`src/rtl/serial_adder_pkg.sv`:
```
// Shared types and limits for the bit-serial adder.
package serial_adder_pkg;

   typedef enum logic [1:0] {
      IDLE  = 2'd0,
      SHIFT = 2'd1,
      DONE  = 2'd2
   } state_t;

   localparam int SA_WIDTH_MIN = 1;
   localparam int SA_WIDTH_MAX = 32;

endpackage

```
`src/rtl/full_adder_cell.sv`:
```
// Gate-level 1-bit full adder; the single arithmetic cell of the serial adder.
module full_adder_cell (
   input  logic a,
   input  logic b,
   input  logic c_in,
   output logic sum,
   output logic carry
);

   logic ab_xor;
   logic ab_and;
   logic cx_and;

   assign ab_xor = a ^ b;
   assign ab_and = a & b;
   assign cx_and = ab_xor & c_in;
   assign sum    = ab_xor ^ c_in;
   assign carry  = ab_and | cx_and;

endmodule

```
`src/rtl/serial_adder.sv`:
```
// Bit-serial WIDTH-bit adder: LSB-first over WIDTH cycles using one full-adder cell.
// Optional signed-overflow output enabled by defining SERIAL_ADDER_OVF_EN.
module serial_adder
   import serial_adder_pkg::*;
#(
   parameter int WIDTH = 8
) (
   input  logic             clk,
   input  logic             rst_n,
   input  logic             start,
   input  logic [WIDTH-1:0] a_in,
   input  logic [WIDTH-1:0] b_in,
   input  logic             c_in,
   output logic             busy,
   output logic             done,
   output logic [WIDTH-1:0] sum_out,
   output logic             carry_out
`ifdef SERIAL_ADDER_OVF_EN
   ,
   output logic             ovf_out
`endif
);

   localparam int CW = $clog2(WIDTH + 1);

   if (WIDTH < SA_WIDTH_MIN || WIDTH > SA_WIDTH_MAX) begin : g_width_check
      $error("serial_adder: WIDTH out of range");
   end

   state_t           state_reg;
   logic [WIDTH-1:0] a_reg;
   logic [WIDTH-1:0] b_reg;
   logic [WIDTH-1:0] res_reg;
   logic [WIDTH-1:0] res_next;
   logic [CW-1:0]    cnt_reg;
   logic             carry_reg;
   logic             cell_sum;
   logic             cell_carry;
   logic             last_bit;

   full_adder_cell u_cell (
      .a     (a_reg[0]),
      .b     (b_reg[0]),
      .c_in  (carry_reg),
      .sum   (cell_sum),
      .carry (cell_carry)
   );

   // New sum bit enters at the MSB so the LSB-first result lands in place after WIDTH shifts.
   if (WIDTH == 1) begin : g_res_one
      assign res_next = cell_sum;
   end else begin : g_res_wide
      assign res_next = {cell_sum, res_reg[WIDTH-1:1]};
   end

   assign last_bit = (cnt_reg == CW'(WIDTH - 1));

   always_ff @(posedge clk or negedge rst_n) begin
      if (!rst_n) begin
         state_reg <= IDLE;
         a_reg     <= '0;
         b_reg     <= '0;
         res_reg   <= '0;
         cnt_reg   <= '0;
         carry_reg <= 1'b0;
         busy      <= 1'b0;
         done      <= 1'b0;
         sum_out   <= '0;
         carry_out <= 1'b0;
`ifdef SERIAL_ADDER_OVF_EN
         ovf_out   <= 1'b0;
`endif
      end else begin
         done <= 1'b0;
         case (state_reg)
            IDLE, DONE: begin
               if (start) begin
                  a_reg     <= a_in;
                  b_reg     <= b_in;
                  carry_reg <= c_in;
                  cnt_reg   <= '0;
                  busy      <= 1'b1;
                  state_reg <= SHIFT;
               end else begin
                  state_reg <= IDLE;
               end
            end
            SHIFT: begin
               a_reg     <= a_reg >> 1;
               b_reg     <= b_reg >> 1;
               res_reg   <= res_next;
               carry_reg <= cell_carry;
               cnt_reg   <= cnt_reg + CW'(1);
               if (last_bit) begin
                  state_reg <= DONE;
                  busy      <= 1'b0;
                  done      <= 1'b1;
                  sum_out   <= res_next;
                  carry_out <= cell_carry;
`ifdef SERIAL_ADDER_OVF_EN
                  // carry_reg holds the carry into the MSB during the final shift.
                  ovf_out   <= carry_reg ^ cell_carry;
`endif
               end
            end
            default: state_reg <= IDLE;
         endcase
      end
   end

endmodule

```
`config.mk`:
```
export PLATFORM = ihp-sg13g2
export DESIGN_NAME = serial_adder
export DESIGN_NICKNAME = d
export VERILOG_FILES = /design/src/rtl/serial_adder_pkg.sv /design/src/rtl/full_adder_cell.sv /design/src/rtl/serial_adder.sv
export SDC_FILE = /design/constraint.sdc
export NUM_CORES = 1
export LEC_CHECK = 0
export BUFFER_PORTS_ARGS = -buffer_cell sg13g2_buf_4
export CAP_MARGIN = 20
export CELL_PAD_IN_SITES_DETAIL_PLACEMENT = 0
export CELL_PAD_IN_SITES_GLOBAL_PLACEMENT = 1
export CORE_ASPECT_RATIO = 0.5
export CORE_MARGIN = 20
export CORE_UTILIZATION = 30
export DETAILED_ROUTE_END_ITERATION = 12
export PLACE_DENSITY_LB_ADDON = 0.1
export RECOVER_POWER = 100
export SYNTH_ARGS = -nofsm -noshare
export SYNTH_HDL_FRONTEND = slang
export SYNTH_SLANG_ARGS = --single-unit
```
`constraint.sdc`:
```
create_clock -name clk -period 1 [get_ports clk]
set_input_delay 0.2 -clock clk [delete_from_list [all_inputs] [get_ports clk]]
set_output_delay 0.2 -clock clk [all_outputs]
set_load 0.01 [all_outputs]
```
== Word level (Yosys, flattened, before mapping) ==
Cells that the tools add are included.
Storage, ports and cells
  input bits: 20
  logic and storage cells: 43
  output and inout port bits: 11
  register bits: 42
Operators by class
  equality and inequality tests: 5
  bitwise operators: 5
  add/sub/neg operators: 1
  muxes and demuxes: 16
  reductions and logical operators: 6
Operators by type and width (number)
  case mux 8 bit (2 select lines): 2
  2-to-1 mux 8 bit: 2
  case mux 4 bit (2 select lines): 1
  2-to-1 mux 1 bit: 6
  adder 4 x 1 -> 4 bit, second input constant: 1
  equality test 4 x 3 -> 1 bit, second input constant: 1
  2-to-1 mux 4 bit: 1
  inequality test 2 bit, second input constant: 2
  case mux 1 bit (2 select lines): 2
  case mux 2 bit (2 select lines): 1
  AND reduction 2 bit: 2
  AND reduction 3 bit: 1
  AND 1 bit: 2
  equality test 2 x 1 -> 1 bit, second input constant: 1
  equality test 2 bit, second input constant: 1
  logical NOT 2 bit: 1
  2-to-1 mux 2 bit: 1
  nonzero test 2 bit: 1
  OR reduction 2 bit: 1
  XOR 1 bit: 2
  bitwise OR 1 bit: 1

== Longest topological paths before layout ==
Gate-level depths: netlist of run 1.
  depth in word-level cells: 4
  depth in mapped cells: 5
  depth with buffers taken out: 3

== Hierarchy ==
From an unflattened synthesis of run 1, not the netlist that was laid out.
Second synthesis, totals
  cells, all modules: 127
  area, all modules: 3260.5 sq um
By module, submodules not included
  serial_adder: area each 3207.9 sq um, seq. area each 2008.5 sq um, cells each 122, instances 1
  full_adder_cell: area each 52.6 sq um, seq. area each 0.0 sq um, cells each 5, instances 1

== Worst setup path before layout of run 1 ==
OpenSTA, ideal clock, no wires.
  path kind: reg-to-reg
  from: reg cnt_reg[0]
  to: reg sum_out[7]
  stages on the path, launching flop included: 5
  arrival: 0.799 ns
  path buffers: 1
  setup slack: 0.079 ns
  data required time: 0.878 ns
  period minus slack after synthesis: 0.921 ns
  setup time: 0.122 ns
  cell sequence: dfrbpq_1 -> nand3_1 -> nor3_2 -> buf_8 -> mux2_1
On the way
  longest elaborated chain between the ends: 2
RTL lines
  start, declared: RTL line serial_adder.sv:35  | logic [CW-1:0] cnt_reg;
  start signal, assigned: RTL line serial_adder.sv:93  | cnt_reg <= cnt_reg + CW'(1);
  equality test 4 x 3 -> 1 bit: RTL line serial_adder.sv:56  | assign last_bit = (cnt_reg == CW'(WIDTH - 1));
  AND reduction 2 bit (no source line)
  end signal, assigned: RTL line serial_adder.sv:98  | sum_out <= res_next;
  end, declared: RTL line serial_adder.sv:16  | output logic [WIDTH-1:0] sum_out,
No other way between the ends.
A chain may end at the register's enable or synchronous reset.

== Worst setup path in the final report of run 1 ==
  from: reg state_reg[1]
  to: reg b_reg[0]
On the way
  longest elaborated chain between the ends: 4
  elaborated cells between the ends (all ways): 8
  classes of those cells: 3 x eq/ne; 1 x mux; 4 x reduce/logical
RTL lines
  start, declared: RTL line serial_adder.sv:30  | state_t state_reg;
  start signal, assigned: RTL line serial_adder.sv:60  | state_reg <= IDLE;
  start signal, assigned: RTL line serial_adder.sv:83  | state_reg <= SHIFT;
  start signal, assigned: RTL line serial_adder.sv:85  | state_reg <= IDLE;
  equality test 2 bit or logical NOT 2 bit (tied branches): RTL line serial_adder.sv:75  | case (state_reg)
  OR reduction 2 bit: RTL line serial_adder.sv:75
  inequality test 2 bit (no source line) or nonzero test 2 bit (tied branches)
  AND reduction 2 bit (no source line)
  end signal, assigned: RTL line serial_adder.sv:79  | b_reg <= b_in;
  end signal, assigned: RTL line serial_adder.sv:90  | b_reg <= b_reg >> 1;
  end, declared: RTL line serial_adder.sv:32  | logic [WIDTH-1:0] b_reg;
Parallel ways exist; a longest one is shown, timed or not.

==> results of run 1 <==
==> final cells by class <==
| cell class | count | area [um^2] |
|---|---|---|
| multi-input cells | 79 | 1160 |
| flip-flops and latches | 41 | 2010 |
| fillers | 611 | 5990 |
| clock inverters | 7 | 38.1 |
| repair buffers | 52 | 573 |
| inverters | 3 | 16.3 |
| clock buffers | 9 | 212 |
==> worst max-delay path: cells and delay by family, from the launching register on <==
kind | cells | cell delay (ns)
buf+inv | 2 | 0.34
flops | 1 | 0.18
mux | 1 | 0.18
simple gates | 1 | 0.11
==> final timing paths <==
path | startpoint | endpoint | cells past startpoint
max reg2reg | state_reg[1] | b_reg[0] | 4
max | state_reg[1] | b_reg[0] | 4
min reg2reg | b_reg[7] | b_reg[7] | 2
min in group asynchronous | rst_n | b_reg[4] | 1
min | b_in[7] | b_reg[7] | 3
max in group asynchronous | rst_n | state_reg[1] | 2
==> routing by layer <==
layer | vias up | track usage (%)
Metal4 | 0 | 0
Metal2 | 503 | 8.44
Metal1 | 613 | -
Metal3 | 8 | 6.93
Metal5 | - | 0
==> timing repair <==
item | 4_1_cts | 5_1_grt
setup buffers | 0 | 0
setup endpoints to repair | 0 | 19
resized for setup | 0 | 3
==> through the flow <==
stage          area (um^2)  total power [mW]  util [%]
2_1_floorplan         3250              4.61         -
3_3_place_gp          3800              5.21      38.0
3_5_place_dp          3800              5.22      38.0
4_1_cts               4050              6.36      40.5
5_1_grt               4010              6.53      40.1
6_report              4010              6.19      40.1
==> cell usage after synthesis (all sizes together) <==
library cell / number / area share, %
nand2: 5 / 1.1
nor2b: 2 / 0.56
a21oi: 3 / 0.84
nor3: 2 / 0.78
and2: 1 / 0.28
inv: 3 / 0.50
dfrbpq: 41 / 62
buf: 6 / 2.3
o21ai: 7 / 2.0
or3: 1 / 0.39
or2: 1 / 0.33
mux2: 45 / 25
nand3: 6 / 1.7
a21o: 2 / 0.78
nand2b: 2 / 0.56
xnor2: 2 / 0.89
==> cells by family (layout without fill, tap and decap cells) <==
| logic type | after synthesis | count (layout) | share of synthesized area (%) |
|---|---|---|---|
| AND/OR/NAND/NOR | 20 | 20 | 5.69 |
| buffers and inverters | 9 | 71 | 2.84 |
| flip-flops | 41 | 41 | 61.7 |
| AO/OA/AOI/OAI | 12 | 12 | 3.57 |
| XOR/XNOR | 2 | 2 | 0.892 |
| multiplexers | 45 | 45 | 25.3 |
==> power breakdown <==
part / total (mW) / switching, mW / internal, mW
sequential: 3.45 / 0.254 / 3.20
combinational: 1.61 / 0.595 / 1.01
clock: 1.13 / 0.447 / 0.682
==> run_results.csv, run 1 <==
group,metric,value,unit
power_and_ir_drop,leakagePower,399,nW
placement,dp_cells,175,
placement,dp_slack,0.0396,ns
global_routing,grt_pass1_vias,1300,
setup_path,end_kind,"register",
outcome,status,"finished, final reports clean",
setup_path,cp_slowest_cell,"dfrbpq_1",
cts,hold_buffers,0,
yosys,syn-mean-instance-area,25.2,um^2
global_routing,grt_max_degree,9,
placement,routabilityCongestion,0.496,
cts,htreeDepth,3,
floorplan,fp.dieW,187,um
global_routing,antenna_found_initial,0,
final_layout,antenna_cells,0,
yosys,ys_warn_count,1,
timing,setup_viol,0,
timing,period_minus_slack,0.925,ns
job,cap_violations,0,
cts,clk_latency,0.17,ns
setup_path,critPathMaxFanout,7,
floorplan,core.rowCount,18,
routing,highest_layer,"Metal4",
timing,post-route-period-util,92.5,%
cts,path_clk_slew,0.03,ns
floorplan,taps,0,
final_layout,area_growth,23.1,%
timing,hold_violations,0,
floorplan,start_util,32.6,%
setup_path,path_class,"register to register",
timing,worst_pin_slew,0.236,ns
routing,wl_per_cell,27.7,um
timing,drv_fanout,0,
yosys,yosysUniqueCellTypes,21,
routing,wl,5.29,mm
timing,fin_ws,0.0746,ns
routing,drc,0,
setup_path,cp_slowest_stage_delay,0.18,ns
global_routing,grt_pass1_wl,8.58,mm
timing,drv_slew,0,
timing,fmax,1.08,GHz
routing,first_pass_iters,4,
setup_path,required,1.06,ns
final_layout,final_nets,206,
routing,drt.antenna.violating_nets,0,
yosys,syn_area,3250,um^2
setup_path,cp_cell_sequence,"nand2b_2, buf_1, buf_2, mux2_1",
cts,root_buffer,"buf_8",
cts,cts_tree,"done",
yosys,syn-num-nets,149,
routing,num_vias,1124,
yosys,synth.yosys.seq_area_share,61.7,%
setup_path,r2r_slack,0.07,ns
min_path,hp-class,"input port to register",
routing,dr_wl_metal4,23,um
routing,vias_per_cell,5.88,
floorplan,coreArea,9990,um^2
timing,slew-limit-headroom,90.6,%
routing,drtIter0Drc,35,
yosys,syn_inst,129,
cts,cts_buffers,9,
timing,holdWs,0.198,ns
timing,fin_setup_tns,0,ns
yosys,synth-seq-cells,41,
cts,cts.sinks,41,
final_layout,layout_commonest_cell,"mux2_1",
final_layout,finalNonFillerCells,191,
final_layout,drive_gt1_share,19.9,%
final_layout,final_cell_mix,"42 x mux2_1, 41 x dfrbpq_1, 24 x buf_1, 19 x buf_4",
setup_path,startpoint_type,"register",
power_and_ir_drop,ir_worst_vdd,0.00935,V
cts,clk_path_buf_depth,2,
setup_path,arrival,0.98,ns
floorplan,dieHeight,114,um
global_routing,overflow,0,
floorplan,ios,31,
power_and_ir_drop,p_per_area,1540,nW/um^2
placement,port_buffers,30,
global_routing,grt_usage,3.80,%
timing,finClkSkew,0.00181,ns
floorplan,die-area,21300,um^2
placement,dp_hpwl,4.03,mm
timing,rsz0062_at_grt,"no",
routing,wl_metal2,2.58,mm
routing,metal3_length,2.68,mm
No activity file was read; power rests on OpenSTA's default activity.
==> run 2: changes to the inputs <==
--- a/config.mk
+++ b/config.mk
@@ -13,7 +13,7 @@
 export CORE_MARGIN = 20
 export CORE_UTILIZATION = 30
 export DETAILED_ROUTE_END_ITERATION = 12
-export PLACE_DENSITY_LB_ADDON = 0.1
+export PLACE_DENSITY_LB_ADDON = 0.15
 export RECOVER_POWER = 100
 export SYNTH_ARGS = -nofsm -noshare
 export SYNTH_HDL_FRONTEND = slang
==> run_results.csv, run 2 (synthesis results as in run 1) <==
group,metric,value,unit
global_routing,grt-busiest-layer,"Metal2",
outcome,status,"finished, final reports clean",
global_routing,use_metal2,8.44,%
setup_path,r2r_slack,0.10,ns
floorplan,core.rowCount,18,
timing,slew-limit-headroom,90.5,%
routing,drtIter0Drc,29,
cts,path_clk_slew,0.03,ns
placement,dp_hpwl,3.87,mm
global_routing,grt_pass1_wl,8.37,mm
timing,fin_setup_tns,0,ns
timing,drv_fanout,0,
cts,cts_buffers,9,
setup_path,critPathMaxFanout,8,
cts,cts_resized,0,
cts,cts_tree,"done",
floorplan,start_util,32.6,%
cts,root_buffer,"buf_8",
final_layout,fin_area,4060,um^2
floorplan,taps,0,
setup_path,cp_slowest_cell,"dfrbpq_1",
routing,vias_per_cell,5.74,
global_routing,grt_usage,3.57,%
cts,clk_path_buf_depth,2,
timing,period_minus_slack,0.897,ns
final_layout,area_growth,24.9,%
timing,fmax,1.11,GHz
min_path,min_delay_path_depth,3,
cts,hold_buffers,0,
setup_path,cp_cell_sequence,"nand2b_1, buf_1, buf_8, buf_4, mux2_1",
min_path,min-delay-start,"b_in[7]",
floorplan,dieHeight,114,um
routing,wl,5.07,mm
setup_path,path_class,"register to register",
timing,finClkSkew,0.00153,ns
min_path,hp-class,"input port to register",
power_and_ir_drop,leakagePower,396,nW
final_layout,final_nets,208,
setup_path,cp_top_family,"buffers and inverters",
timing,hold_violations,0,
floorplan,coreArea,9990,um^2
setup_path,r2r-end,"b_reg[3]",
setup_path,cp_slowest_stage_delay,0.18,ns
global_routing,antenna_found_initial,0,
routing,wl_per_cell,26.3,um
floorplan,ios,31,
setup_path,startpoint_type,"register",
timing,rsz0062_at_grt,"no",
routing,drt.antenna.violating_nets,0,
setup_path,required,1.05,ns
global_routing,grt_pass1_vias,1344,
global_routing,grt_util_metal4,0,%
min_path,hold_path_end,"b_reg[7]",
global_routing,grt_use_metal3,6.15,%
setup_path,arrival,0.95,ns
timing,holdWs,0.202,ns
final_layout,final_cell_mix,"42 x mux2_1, 41 x dfrbpq_1, 20 x buf_1, 19 x buf_4, 11 x buf_8",
routing,first_pass_iters,3,
final_layout,drive_gt1_share,20.2,%
cts,cts_setup_buffers,0,
cts,cts.sinks,41,
cts,htreeDepth,3,
routing,wl_metal2,2.66,mm
final_layout,fillers,608,
setup_path,end_kind,"register",
global_routing,grt_max_degree,9,
timing,post-route-period-util,89.7,%
power_and_ir_drop,ir_worst_vdd,0.0134,V
global_routing,overflow,0,
final_layout,layout_commonest_cell,"mux2_1",
routing,metal3_length,2.41,mm
floorplan,die-area,21300,um^2
floorplan,fp.dieW,187,um
setup_path,rr_startpoint,"state_reg[1]",
final_layout,antenna_cells,0,
routing,num_vias,1108,
setup_path,worst-path-buf-inv,3,
setup_path,startpoint,"state_reg[1]",
placement,port_buffers,30,
routing,drc,0,
placement,placed_cell_area,3840,um^2
setup_path,reg2regPathDepth,5,
timing,setup_viol,0,
cts,clk_latency,0.17,ns
routing,dr_wl_metal4,0,um
power_and_ir_drop,p_per_area,1540,nW/um^2
timing,worst_pin_slew,0.238,ns
job,cap_violations,0,
timing,drv_slew,0,
placement,routabilityCongestion,0.495,
[run 2: how the worst max path moves through the flow]
| stage | endpoint | slack (ns) | depth (start not counted) |
|---|---|---|---|
| after global placement | b_reg[3] | 0.08 | 5 |
| after detailed placement | a_reg[2] | 0.06 | 5 |
| after CTS | b_reg[2] | 0.08 | 5 |
| after global routing | b_reg[2] | 0.03 | 5 |
| final | b_reg[3] | 0.10 | 5 |
| after floorplan | sum_out[7] | 0.08 | 4 |
[run 2: layout make-up]
| type | instances | area [um^2] | area share [%] |
|---|---|---|---|
| Multi-Input combinational cell | 79 | 1150 | 28.4 |
| Timing Repair Buffer | 54 | 635 | 15.6 |
| Inverter | 3 | 16.3 | 0.402 |
| Clock buffer | 9 | 212 | 5.23 |
| Clock inverter | 7 | 38.1 | 0.938 |
| Sequential cell | 41 | 2010 | 49.4 |
[run 2: metal layers]
metal	vias up	part of all wire, %
Metal5	-	0
Metal4	0	0
Metal2	495	52
Metal3	0	48
Metal1	613	-
[run 2: where the power goes]
part,switching (mW),internal [mW]
combinational,0.596,1.09
sequential,0.246,3.20
clock,0.437,0.682
total,1.28,4.97
[run 2: metrics by stage]
step / setup WS (ns) / utilization (%) / power, mW / cells
2_1_floorplan: 0.0790 / - / 4.61 / 129
3_3_place_gp: 0.0777 / 38.5 / 5.25 / 177
3_5_place_dp: 0.0604 / 38.5 / 5.26 / 177
4_1_cts: 0.0803 / 41.0 / 6.41 / 193
5_1_grt: 0.0279 / 40.7 / 6.58 / 193
6_report: 0.103 / 40.7 / 6.25 / 193
[run 2: tightest hold or removal path, stage by stage]
cell	delay [ns]
buf_4	0.06
inv_1	0.03
o21ai_1	0.05
